**src/rtl/mcpu_main_ctrl.sv**
```systemverilog
// ---------------------------------------------------------------------------
// mcpu_main_ctrl
//   Main control FSM for the multicycle MIPS-subset datapath. It steps each
//   instruction through fetch, decode, execute, memory and write-back phases.
//   It sends a 3-bit branch code to the branch condition unit and loads the
//   branch PC only when that unit reports the branch as taken. It stalls on a
//   request/ready handshake with the shared instruction/data memory.
//
//   Memory handshake: mem_req_o is held high for every cycle of an access. The
//   access completes in the first cycle that has mem_req_o and mem_ready_i both
//   high. If mem_ready_i is high in the first request cycle, the access has no
//   wait states. mem_ready_i is ignored while mem_req_o is low.
//
// Ports
//   clk_i, rst_i               clock (rising edge), async active-low reset
//   opcode_i, funct_i, rt_i    instruction fields from the IR
//   br_enable_i                branch-taken flag from the branch condition unit
//   mem_ready_i                memory completes the current access this cycle
//   mem_req_o, mem_we_o        memory request and write select
//   iord_o                     memory address select (0 = PC, 1 = ALUOut)
//   ir_write_o, pc_write_o     IR and PC load enables
//   pc_src_o                   PC source (00 ALU, 01 ALUOut, 10 jump target)
//   alu_src_a_o, alu_src_b_o   ALU operand selects
//   alu_op_o                   ALU operation class
//   reg_write_o, reg_dst_o     register file write enable, destination select
//   mem_to_reg_o               write-back source select (0 = ALUOut, 1 = MDR)
//   branch_o                   branch code, captured in DECODE
//   illegal_o                  one-cycle pulse in DECODE for an unsupported opcode
//   state_o                    current state (debug)
//   retired_o                  count of completed instructions, wraps around
// ---------------------------------------------------------------------------
module mcpu_main_ctrl #(
  parameter int CNT_W = 32
) (
  input  logic             clk_i,
  input  logic             rst_i,
  input  logic [5:0]       opcode_i,
  input  logic [5:0]       funct_i,
  input  logic [4:0]       rt_i,
  input  logic             br_enable_i,
  input  logic             mem_ready_i,
  output logic             mem_req_o,
  output logic             mem_we_o,
  output logic             iord_o,
  output logic             ir_write_o,
  output logic             pc_write_o,
  output logic [1:0]       pc_src_o,
  output logic             alu_src_a_o,
  output logic [1:0]       alu_src_b_o,
  output logic [1:0]       alu_op_o,
  output logic             reg_write_o,
  output logic             reg_dst_o,
  output logic             mem_to_reg_o,
  output logic [2:0]       branch_o,
  output logic             illegal_o,
  output logic [3:0]       state_o,
  output logic [CNT_W-1:0] retired_o
);

  typedef enum logic [3:0] {
    S_INIT   = 4'd0,
    S_FETCH  = 4'd1,
    S_DECODE = 4'd2,
    S_MEMADR = 4'd3,
    S_MEMRD  = 4'd4,
    S_MEMWB  = 4'd5,
    S_MEMWR  = 4'd6,
    S_EXEC   = 4'd7,
    S_ALUWB  = 4'd8,
    S_ADDIEX = 4'd9,
    S_ADDIWB = 4'd10,
    S_BRANCH = 4'd11,
    S_JUMP   = 4'd12
  } state_t;

  state_t           state_q, state_d;
  logic [2:0]       branch_q;
  logic [CNT_W-1:0] retired_q;
  logic             retire;

  // Opcode decode results, used only in DECODE
  state_t     dec_next;
  logic [2:0] dec_code;
  logic       dec_illegal;

  // The ALU control unit decodes funct; this FSM does not use it
  logic unused_funct;
  assign unused_funct = ^funct_i;

  always_comb begin
    dec_next    = S_FETCH;
    dec_code    = 3'b000;
    dec_illegal = 1'b0;
    case (opcode_i)
      6'b000000: dec_next = S_EXEC;
      6'b100011,
      6'b101011: dec_next = S_MEMADR;
      6'b001000: dec_next = S_ADDIEX;
      6'b000100: begin dec_next = S_BRANCH; dec_code = 3'b000; end // beq
      6'b000101: begin dec_next = S_BRANCH; dec_code = 3'b001; end // bne
      6'b000110: begin dec_next = S_BRANCH; dec_code = 3'b100; end // blez
      6'b000111: begin dec_next = S_BRANCH; dec_code = 3'b010; end // bgtz
      6'b000001: begin
        // REGIMM: rt selects the comparison
        if (rt_i == 5'b00000) begin
          dec_next = S_BRANCH; dec_code = 3'b011;                  // bltz
        end else if (rt_i == 5'b00001) begin
          dec_next = S_BRANCH; dec_code = 3'b101;                  // bgez
        end else begin
          dec_illegal = 1'b1;
        end
      end
      6'b000010: dec_next = S_JUMP;
      default:   dec_illegal = 1'b1;
    endcase
  end

  always_ff @(posedge clk_i or negedge rst_i) begin
    if (!rst_i) begin
      state_q   <= S_INIT;
      branch_q  <= 3'b000;
      retired_q <= '0;
    end else begin
      state_q <= state_d;
      if (state_q == S_DECODE) branch_q <= dec_code;
      if (retire) retired_q <= retired_q + {{(CNT_W-1){1'b0}}, 1'b1};
    end
  end

  always_comb begin
    state_d      = S_INIT;
    retire       = 1'b0;
    mem_req_o    = 1'b0;
    mem_we_o     = 1'b0;
    iord_o       = 1'b0;
    ir_write_o   = 1'b0;
    pc_write_o   = 1'b0;
    pc_src_o     = 2'b00;
    alu_src_a_o  = 1'b0;
    alu_src_b_o  = 2'b00;
    alu_op_o     = 2'b00;
    reg_write_o  = 1'b0;
    reg_dst_o    = 1'b0;
    mem_to_reg_o = 1'b0;
    illegal_o    = 1'b0;
    case (state_q)
      S_INIT: state_d = S_FETCH;
      S_FETCH: begin
        mem_req_o   = 1'b1;
        alu_src_b_o = 2'b01;
        ir_write_o  = mem_ready_i;
        pc_write_o  = mem_ready_i;
        state_d     = mem_ready_i ? S_DECODE : S_FETCH;
      end
      S_DECODE: begin
        // Compute the branch target early so it sits in ALUOut for BRANCH
        alu_src_b_o = 2'b11;
        illegal_o   = dec_illegal;
        state_d     = dec_next;
      end
      S_MEMADR: begin
        alu_src_a_o = 1'b1;
        alu_src_b_o = 2'b10;
        state_d     = opcode_i[3] ? S_MEMWR : S_MEMRD; // sw has bit 3 set
      end
      S_MEMRD: begin
        mem_req_o = 1'b1;
        iord_o    = 1'b1;
        state_d   = mem_ready_i ? S_MEMWB : S_MEMRD;
      end
      S_MEMWB: begin
        reg_write_o  = 1'b1;
        mem_to_reg_o = 1'b1;
        retire       = 1'b1;
        state_d      = S_FETCH;
      end
      S_MEMWR: begin
        mem_req_o = 1'b1;
        mem_we_o  = 1'b1;
        iord_o    = 1'b1;
        retire    = mem_ready_i;
        state_d   = mem_ready_i ? S_FETCH : S_MEMWR;
      end
      S_EXEC: begin
        alu_src_a_o = 1'b1;
        alu_op_o    = 2'b10;
        state_d     = S_ALUWB;
      end
      S_ALUWB: begin
        reg_write_o = 1'b1;
        reg_dst_o   = 1'b1;
        retire      = 1'b1;
        state_d     = S_FETCH;
      end
      S_ADDIEX: begin
        alu_src_a_o = 1'b1;
        alu_src_b_o = 2'b10;
        state_d     = S_ADDIWB;
      end
      S_ADDIWB: begin
        reg_write_o = 1'b1;
        retire      = 1'b1;
        state_d     = S_FETCH;
      end
      S_BRANCH: begin
        alu_src_a_o = 1'b1;
        alu_op_o    = 2'b01;
        pc_src_o    = 2'b01;
        pc_write_o  = br_enable_i;
        retire      = 1'b1;
        state_d     = S_FETCH;
      end
      S_JUMP: begin
        pc_src_o   = 2'b10;
        pc_write_o = 1'b1;
        retire     = 1'b1;
        state_d    = S_FETCH;
      end
      default: state_d = S_INIT; // encodings 13-15 recover through INIT
    endcase
  end

  assign state_o   = state_q;
  assign branch_o  = branch_q;
  assign retired_o = retired_q;

endmodule

```
**config.mk**
```make
export PLATFORM = asap7
export DESIGN_NAME = mcpu_main_ctrl
export DESIGN_NICKNAME = d
export VERILOG_FILES = /design/src/rtl/mcpu_main_ctrl.sv
export SDC_FILE = /design/constraint.sdc
export NUM_CORES = 1
export LEC_CHECK = 0
export BUFFER_PORTS_ARGS = -buffer_cell BUFx2_ASAP7_75t_R
export CAP_MARGIN = 20
export CORE_ASPECT_RATIO = 0.8
export CORE_MARGIN = 2
export CORE_UTILIZATION = 50
export CORNER = TC
export DETAILED_ROUTE_END_ITERATION = 7
export GPL_TIMING_DRIVEN = 0
export PLACE_DENSITY = 0.78
export SYNTH_ARGS = -nofsm -noshare
export SYNTH_HDL_FRONTEND = slang
export SYNTH_SLANG_ARGS = --single-unit
```
**constraint.sdc**
```tcl
# times in ps, capacitances in fF
create_clock -name clk_i -period 670 [get_ports clk_i]
set_input_delay 67 -clock clk_i [delete_from_list [all_inputs] [get_ports clk_i]]
set_output_delay 67 -clock clk_i [all_outputs]
set_load 0.5 [all_outputs]
```
==> results of run 1 <==
[stage by stage]
| stage | hold slack (ps) | std cells | power [mW] |
|---|---|---|---|
| 3_5_place_dp | 58.7 | 405 | 0.216 |
| 2_1_floorplan | 45.8 | 284 | 0.178 |
| 6_report | 34.8 | 412 | 0.253 |
| 3_3_place_gp | 58.4 | 405 | 0.216 |
| 4_1_cts | 41.0 | 412 | 0.255 |
| 5_1_grt | 39.2 | 412 | 0.265 |
[cell families (layout without fill, tap and decap cells)]
group	after synthesis	in the layout	share of synthesized area [%]
DFF	39	39	42.9
xor gates and xnor gates	31	31	14.5
and+or+nand+nor	90	90	24.8
other	1	39	0.127
AOI/OAI and AO/OA	30	30	9.86
buffers and inverters	55	131	7.79
[worst min path at each step]
stage                                     to  depth (start not counted)
floorplan            branch_o[0]$_DFFE_PN0P_                          0
global placement     branch_o[1]$_DFFE_PN0P_                          1
detailed placement   branch_o[1]$_DFFE_PN0P_                          1
CTS                 retired_o[5]$_DFFE_PN0P_                          1
global route        retired_o[8]$_DFFE_PN0P_                          1
finish              retired_o[5]$_DFFE_PN0P_                          1
[routing by layer]
layer / vias up / wire [um] / global-route usage [%]
M5: 0 / 36 / 1.68
M4: 48 / 77 / 2.81
M6: 0 / 0 / 0
M2: 1422 / 279 / 13.1
M7: - / 0 / 0
M1: 1011 / - / -
M3: 173 / 348 / 11.3
[final cells by class]
type | instances | share of cell area, %
Inverter | 48 | 4.94
Clock buffer | 7 | 1.71
Multi-Input combinational cell | 151 | 39.0
Timing Repair Buffer | 69 | 11.6
Tie cell | 39 | 3.93
Tap cell | 52 | 3.49
Sequential cell | 39 | 34.1
Buffer | 7 | 1.24
[power breakdown]
part	switching [mW]	internal, mW	total, mW
registers	0.0130	0.0808	0.0938
clock network	0.0209	0.0188	0.0397
logic	0.0569	0.0624	0.119
[synth_stat cells, drive strengths merged (4+ instances only)]
library cell / n
AND4: 7
AND3: 11
INV: 48
OA211: 5
NOR2: 4
DFFASRHQN: 39
BUF: 7
XNOR2: 31
OAI21: 4
OR2: 4
OR3: 21
NAND2: 5
AO21: 10
AND2: 15
OR5: 10
OR4: 12
[registers in the layout (all words and copies together), names as in the netlist]
name and cells:
retired_o 32, branch_o 3, state_o 4
[worst max-delay path, cell delays in order, from the launching register on]
cell and delay [ps]:
DFFASRHQNx1 87, OR4x1 50, OR5x1 55, OR4x1 39, AO21x2 33, OR5x1 53
XNOR2x1 15
==> flow_metrics.py, run 1 <==
metrics = {
    "run_status": {
        "status": "complete, no violations",
    },
    "timing": {
        "drv_slew": 0,
        "finalSetupTns_ps": 0,
        "setup_viol": 0,
        "relSlewSlack_pct": 44.2,
        "rsz0062_at_grt": "no",
        "tightest_slew_ps": 179,
        "fin_crit_sh_pct": 52.7,
        "max_freq_ghz": 2.83,
        "hold_viol": 0,
        "finalCriticalPeriod_ps": 353,
        "final.setup.worst_slack_ps": 317,
        "clock_skew_ps": 5.62,
    },
    "drt": {
        "final_antenna_net_count": 0,
        "wire_per_inst_um": 1.80,
        "drt-total-wl_um": 742,
        "drt_iter0_drc": 79,
        "vias_per_cell": 6.44,
        "drt_first_pass_iters": 3,
        "drcViolationCount": 0,
        "vias": 2654,
    },
    "clock_tree": {
        "cts.sinks": 39,
        "path_clk_slew_ps": 35,
        "cts_max_level": 2,
        "cts-resized-gates": 0,
        "cts_root_buf": "BUFx2",
        "cts_hold_buffers": 0,
        "clock_latency_ps": 52,
        "clk_path_buf_depth": 2,
        "post-cts-setup-buffers": 0,
        "cts_buffers": 5,
        "cts_tree": "built",
    },
    "global_routing": {
        "gr-usage-all-layers_pct": 5.91,
        "grt_pass1_vias": 2461,
        "grt_start_max_net_pins": 40,
        "overflow": 0,
        "grt_pass1_wl_um": 1220,
    },
    "logic_synthesis": {
        "synth-warning-count": 1,
        "syn_area_um2": 34.5,
        "synthCells": 246,
        "synth_top_cell_area_share_pct": 42.9,
        "yosysTopAreaCell": "DFFASRHQNx1",
        "synthTopCellsByArea": "DFFASRHQNx1 43%, XNOR2x2 13%, INVx1 5.7%, OR3x1 5.1%, AND2x2 3.6%",
        "ys_seq_area_share_pct": 42.9,
        "synth_cell_types": 30,
        "avgSynthCellArea_um2": 0.140,
        "synthArstFlopShare_pct": 100,
        "synth_flop_cell": "DFFASRHQNx1",
        "ys_seq_elements": 39,
    },
    "cells_and_area": {
        "areaGrowthSynthToFinish_pct": 26.0,
        "layout-drive-gt1-share_pct": 40.3,
        "most-common-layout-cells": "79 x BUFx2, 45 x INVx1, 39 x DFFASRHQNx1, 39 x TIEHIx1, 29 x XNOR2x2",
        "fillCellCount": 376,
        "seq_area_um2": 14.8,
        "nets": 381,
        "final_common_cell": "BUFx2",
        "multiInputGateArea_um2": 16.9,
        "final_core_util_pct": 67.4,
        "diodes": 0,
        "fin_area_um2": 43.4,
    },
    "setup_path": {
        "worstPathArrival_ps": 387,
        "critPathMaxFanout": 6,
        "crit_required_ps": 705,
        "cp-end-kind": "register",
        "worst_setup_path_startpoint": "retired_o[10]$_DFFE_PN0P_",
        "r2r_end": "retired_o[28]$_DFFE_PN0P_",
        "rrSetupSlack_ps": 317,
        "worstSetupPathType": "register to register",
        "r2r_start": "retired_o[10]$_DFFE_PN0P_",
        "endpoint": "retired_o[28]$_DFFE_PN0P_",
        "start_kind": "register",
        "worstRegToRegCells": 6,
    },
    "floorplanning": {
        "die_area_um2": 152,
        "start_util_pct": 53.5,
        "io_pins": 76,
        "die_w_um": 13.3,
        "rows": 26,
        "fp.dieH_um": 11.4,
        "core_um2": 64.4,
    },
    "run": {
        "cap_violations": 0,
    },
    "pwr": {
        "max-vdd-ir-drop_uv": 1700,
        "leakage_nw": 37.2,
        "p_per_area_mw_per_mm2": 5830,
    },
    "place": {
        "dpl_worst_slack_ps": 322,
        "io_buffers": 69,
        "place.gp.congestion": 0.564,
        "dpl_cell_area_um2": 42.7,
        "hpwl_um": 603,
    },
    "hold_path": {
        "hold_class": "input pin to asynchronous set/reset pin",
    },
}
Power figures use the tool's default switching activity.
==> inputs of run 2 (changes only) <==
--- a/config.mk
+++ b/config.mk
@@ -9,7 +9,7 @@
 export CAP_MARGIN = 20
 export CORE_ASPECT_RATIO = 0.8
 export CORE_MARGIN = 2
-export CORE_UTILIZATION = 50
+export CORE_UTILIZATION = 48
 export CORNER = TC
 export DETAILED_ROUTE_END_ITERATION = 7
 export GPL_TIMING_DRIVEN = 0
==> constraint.sdc (replaced) <==
# times in ps, capacitances in fF
create_clock -name clk_i -period 290 [get_ports clk_i]
set_input_delay 29 -clock clk_i [delete_from_list [all_inputs] [get_ports clk_i]]
set_output_delay 29 -clock clk_i [all_outputs]
set_load 0.5 [all_outputs]
==> flow_metrics.py, run 2 (same netlist as run 1, synthesis figures left out) <==
metrics = {
    "floorplanning": {
        "start_util_pct": 50.3,
        "rows": 27,
        "die_w_um": 13.5,
        "fp.dieH_um": 11.6,
        "io_pins": 76,
        "core_um2": 68.5,
        "die_area_um2": 156,
    },
    "setup_path": {
        "critPathMaxFanout": 6,
        "worstSetupPathType": "register to register",
        "cp-end-kind": "register",
        "worstPathArrival_ps": 352,
        "crit_required_ps": 327,
        "start_kind": "register",
    },
    "place": {
        "place.gp.congestion": 0.558,
        "dpl_cell_area_um2": 42.8,
        "dpl.cell_count": 407,
        "io_buffers": 69,
        "dpl_worst_slack_ps": -47.8,
        "hpwl_um": 613,
    },
    "run": {
        "cap_violations": 0,
    },
    "clock_tree": {
        "clock_latency_ps": 54,
        "cts_hold_buffers": 0,
        "cts_max_level": 2,
        "cts_root_buf": "BUFx2",
        "cts_tree": "built",
        "cts_buffers": 5,
        "clk_path_buf_depth": 2,
        "cts.sinks": 39,
        "path_clk_slew_ps": 36,
    },
    "pwr": {
        "clkPwrFrac_pct": 14.0,
        "p_int_uw": 439,
        "p_seq_share_pct": 31.6,
        "swShare_pct": 34.6,
        "combPwrFrac_pct": 54.4,
        "leakage_nw": 44.8,
        "p_sw_uw": 232,
        "p_per_area_mw_per_mm2": 14300,
        "max-vdd-ir-drop_uv": 4090,
    },
    "timing": {
        "setup_viol": 19,
        "clock_skew_ps": 5.19,
        "relSlewSlack_pct": 45.5,
        "hold_viol": 0,
        "max_freq_ghz": 3.18,
        "holdWs_ps": 1.68,
        "final.setup.worst_slack_ps": -24.6,
        "fin_crit_sh_pct": 108,
        "finalCriticalPeriod_ps": 315,
        "rsz0062_at_grt": "yes",
        "drv_slew": 0,
        "tightest_slew_ps": 174,
    },
    "cells_and_area": {
        "seq_area_um2": 14.8,
        "largest_register_ffs": 32,
        "fillCellCount": 377,
        "areaGrowthSynthToFinish_pct": 36.9,
        "final_core_util_pct": 68.8,
        "most-common-layout-cells": "73 x BUFx2, 44 x INVx1, 39 x DFFASRHQNx1, 39 x TIEHIx1, 30 x BUFx3",
        "fin_area_um2": 47.2,
        "final_common_cell": "BUFx2",
        "layout-drive-gt1-share_pct": 46.3,
        "diodes": 0,
        "multiInputGateArea_um2": 17.2,
        "nets": 411,
        "final_cells": 445,
    },
    "drt": {
        "drt_iter0_drc": 88,
        "vias": 2871,
        "drcViolationCount": 0,
        "wire_per_inst_um": 1.88,
        "final_antenna_net_count": 0,
        "drt-total-wl_um": 836,
        "drt_first_pass_iters": 4,
        "vias_per_cell": 6.45,
    },
    "global_routing": {
        "grt_pass1_vias": 2701,
        "grt_start_max_net_pins": 40,
        "gr-usage-all-layers_pct": 6.43,
        "grt_pass1_wl_um": 1320,
        "overflow": 0,
    },
    "run_status": {
        "failed_checks": "negative setup slack",
        "status": "finished with violations",
    },
    "hold_path": {
        "hold_class": "input pin to asynchronous set/reset pin",
    },
}
[run 2: changes by cell type in the layout (fill, tap and decap cells not counted), sizes merged]
| cell | previous run | this run |
|---|---|---|
| BUF | 83 | 114 |
[run 2: final cells by class]
type	instances	area share, %
timing repair buffer	100	17.7
buffer	6	1.30
multi-input combinational	151	36.4
inverter	48	4.67
clock buffer	8	1.67
tap	54	3.34
tie	39	3.62
sequential	39	31.4
[run 2: path summary, 6_finish.rpt]
path | slack, ps | end | depth (start not counted) | start
max | -25 | retired_o[31]$_DFFE_PN0P_ | 6 | retired_o[0]$_DFFE_PN0P_
min | 2 | retired_o[9]$_DFFE_PN0P_ | 1 | rst_i
max reg2reg | -25 | retired_o[31]$_DFFE_PN0P_ | 6 | retired_o[0]$_DFFE_PN0P_
min reg2reg | 56 | branch_o[1]$_DFFE_PN0P_ | 1 | branch_o[1]$_DFFE_PN0P_
max in group asynchronous | 248 | retired_o[25]$_DFFE_PN0P_ | 1 | rst_i
min in group clk_i | 2 | branch_o[1]$_DFFE_PN0P_ | 3 | rt_i[0]
[run 2: routing by layer]
metal	vias to the layer above	routed length [um]	global-route usage [%]
M1	1073	-	-
M2	1545	290	13.6
M3	193	412	13.0
M4	60	86	2.21
M5	0	47	2.43
M6	0	0	0
M7	-	0	0
[run 2: critical path, cell delays in order, from the launching register on]
cell and delay [ps]:
DFFASRHQNx1 68, OR4x1 52, OR4x1 46, OR3x1 44
NOR2x2 21, AND5x1 41, XNOR2x2 24
[run 2: power groups by stage]
stage	combinational, mW	sequential [mW]	clock, mW
final	0.366	0.212	0.0939
after global routing	0.385	0.214	0.0992
after CTS	0.353	0.212	0.0950
after detailed placement	0.281	0.222	0
after global placement	0.278	0.222	0
after floorplan	0.196	0.218	0
[run 2: per-stage QoR]
stage / power [mW] / setup TNS (ps)
after floorplan: 0.413 / -194
after global placement: 0.499 / -505
after detailed placement: 0.503 / -550
after CTS: 0.659 / -305
after global routing: 0.698 / -361
final: 0.672 / -201
[run 2: what timing repair did]
action                                  CTS  global route
setup buffers                            26             5
endpoints found under the setup margin   28            31
endpoints found under the hold margin     0             0
gates resized for setup                  11            13
pin swaps                                24            14
gates cloned                              0             0
==> inputs of run 3 (changes only) <==
--- a/config.mk
+++ b/config.mk
@@ -8,7 +8,6 @@
 export BUFFER_PORTS_ARGS = -buffer_cell BUFx2_ASAP7_75t_R
 export CAP_MARGIN = 20
 export CORE_ASPECT_RATIO = 0.8
-export CORE_MARGIN = 2
 export CORE_UTILIZATION = 48
 export CORNER = TC
 export DETAILED_ROUTE_END_ITERATION = 7
==> flow_metrics.py, run 3 (same netlist as run 1, synthesis figures left out) <==
metrics = {
    "cells_and_area": {
        "layout-drive-gt1-share_pct": 46.6,
        "areaGrowthSynthToFinish_pct": 38.5,
        "diodes": 0,
        "nets": 417,
        "most-common-layout-cells": "75 x BUFx2, 44 x INVx1, 39 x DFFASRHQNx1, 39 x TIEHIx1, 31 x BUFx3",
        "multiInputGateArea_um2": 17.1,
        "final_common_cell": "BUFx2",
        "largest_register_ffs": 32,
        "seq_area_um2": 14.8,
        "fillCellCount": 362,
    },
    "pwr": {
        "combPwrFrac_pct": 53.2,
        "leakage_nw": 45.7,
        "p_int_uw": 460,
        "max-vdd-ir-drop_uv": 4490,
        "p_per_area_mw_per_mm2": 14500,
        "swShare_pct": 33.7,
        "p_seq_share_pct": 30.6,
        "p_sw_uw": 234,
        "clkPwrFrac_pct": 16.2,
    },
    "setup_path": {
        "critPathMaxStageDelay_ps": 68,
        "critPathMaxFanout": 5,
        "cp-end-kind": "register",
        "worstSetupPathType": "register to register",
        "cpMaxStageDelayCell": "DFFASRHQNx1",
        "worstPathArrival_ps": 350,
        "start_kind": "register",
        "crit_buf_inv": 0,
        "crit_required_ps": 326,
        "cp_cell_sequence": "OR4x1 > OR5x1 > OR4x1 > AO21x2 > OR5x1 > XNOR2x1",
        "critPathTopFamily": "simple AND/OR/NAND/NOR gates",
    },
    "floorplanning": {
        "io_pins": 76,
        "fp.dieH_um": 9.58,
        "rows": 27,
        "start_util_pct": 50.3,
        "die_area_um2": 110,
        "core_um2": 68.5,
        "die_w_um": 11.5,
    },
    "timing": {
        "finalSetupTns_ps": -253,
        "relSlewSlack_pct": 46.7,
        "final.setup.worst_slack_ps": -24.1,
        "max_freq_ghz": 3.18,
        "clock_skew_ps": 4.82,
        "drv_slew": 0,
        "setup_viol": 19,
        "tightest_slew_ps": 171,
        "fin_crit_sh_pct": 108,
        "rsz0062_at_grt": "yes",
        "holdWs_ps": 1.78,
        "finalCriticalPeriod_ps": 314,
        "hold_viol": 0,
    },
    "drt": {
        "vias_per_cell": 6.44,
        "drt-total-wl_um": 751,
        "final_antenna_net_count": 0,
        "drt_first_pass_iters": 4,
        "dr_wl_m3_um": 356,
        "drcViolationCount": 0,
        "m2Wirelength_um": 278,
        "highest_layer": "M5",
        "drt_iter0_drc": 46,
        "wl_m4_um": 76,
        "vias": 2906,
        "wire_per_inst_um": 1.67,
    },
    "run_status": {
        "status": "finished with violations",
        "failed_checks": "negative setup slack",
    },
    "global_routing": {
        "grt_start_max_net_pins": 40,
        "gr-usage-all-layers_pct": 8.07,
        "grt_pass1_wl_um": 1170,
        "overflow": 0,
        "grt_pass1_vias": 2670,
    },
    "clock_tree": {
        "cts_root_buf": "BUFx2",
        "cts_tree": "built",
        "clock_latency_ps": 53,
        "cts_buffers": 5,
        "clk_path_buf_depth": 2,
        "path_clk_slew_ps": 35,
        "cts.sinks": 39,
        "cts_max_level": 2,
    },
    "place": {
        "io_buffers": 69,
        "place.gp.congestion": 0.558,
        "hpwl_um": 529,
    },
    "hold_path": {
        "hold_class": "input pin to asynchronous set/reset pin",
    },
    "run": {
        "cap_violations": 0,
    },
}
-- run 3: cell count changes in the layout (fill, tap and decap cells not counted), moves of 2 or more --
cell | previous run | this run
BUFx6f | 8 | 10
BUFx2 | 73 | 75
INVx4 | 0 | 2
BUFx10 | 0 | 3
BUFx8 | 2 | 0
-- run 3: repair_timing --
item / in CTS / in global routing
pin swaps: 20 / 15
hold buffers: 0 / 1
endpoints found under the setup margin: 27 / 26
resized for setup: 9 / 14
endpoints found under the hold margin: 0 / 1
setup buffers: 25 / 11
-- run 3: layout make-up --
type                       instances  share of cell area (%)
tie                               39                    3.57
clock buffer                       8                    2.05
inverter                          48                    4.64
buffer                             6                    1.50
timing repair buffer             106                    18.2
tap                               54                    3.30
multi-input combinational        151                    35.8
sequential                        39                    31.0
-- run 3: path summary, 6_finish.rpt --
kind                            slack [ps]                      start  cells after the start                   endpoint
worst max register to register         -24  retired_o[10]$_DFFE_PN0P_                      6  retired_o[28]$_DFFE_PN0P_
max in group asynchronous              250                      rst_i                      1  retired_o[30]$_DFFE_PN0P_
worst min-delay path                     2                      rst_i                      1   retired_o[8]$_DFFE_PN0P_
worst max-delay path                   -24  retired_o[10]$_DFFE_PN0P_                      6  retired_o[28]$_DFFE_PN0P_
min in group clk_i                      11                opcode_i[1]                      3       state_o[1]$_DFF_PN0_
worst min register to register          56    branch_o[0]$_DFFE_PN0P_                      1    branch_o[0]$_DFFE_PN0P_
-- run 3: routing by layer --
layer / vias to the layer above / track usage, %
M6: 0 / 0
M3: 217 / 15.8
M7: - / 0
M2: 1550 / 17.9
M1: 1087 / -
M5: 0 / 2.92
M4: 52 / 2.76
-- run 3: power by group through the flow --
stage / clock network (mW) / logic, mW / registers [mW]
floorplan: 0 / 0.196 / 0.218
global placement: 0 / 0.274 / 0.222
detailed placement: 0 / 0.277 / 0.222
CTS: 0.114 / 0.331 / 0.211
global route: 0.118 / 0.384 / 0.214
finish: 0.112 / 0.369 / 0.212
-- run 3: per-stage QoR --
| stage | util (%) | power, mW | instance area, um2 | instances | worst slack [ps] |
|---|---|---|---|---|---|
| after floorplan | - | 0.413 | 36.2 | 284 | -29.2 |
| after global placement | 62.5 | 0.496 | 42.8 | 407 | -45.7 |
| after detailed placement | 62.5 | 0.499 | 42.8 | 407 | -46.3 |
| after CTS | 67.8 | 0.656 | 46.4 | 440 | -24.7 |
| after global routing | 69.7 | 0.717 | 47.7 | 451 | -31.8 |
| final | 69.7 | 0.693 | 47.7 | 451 | -24.1 |
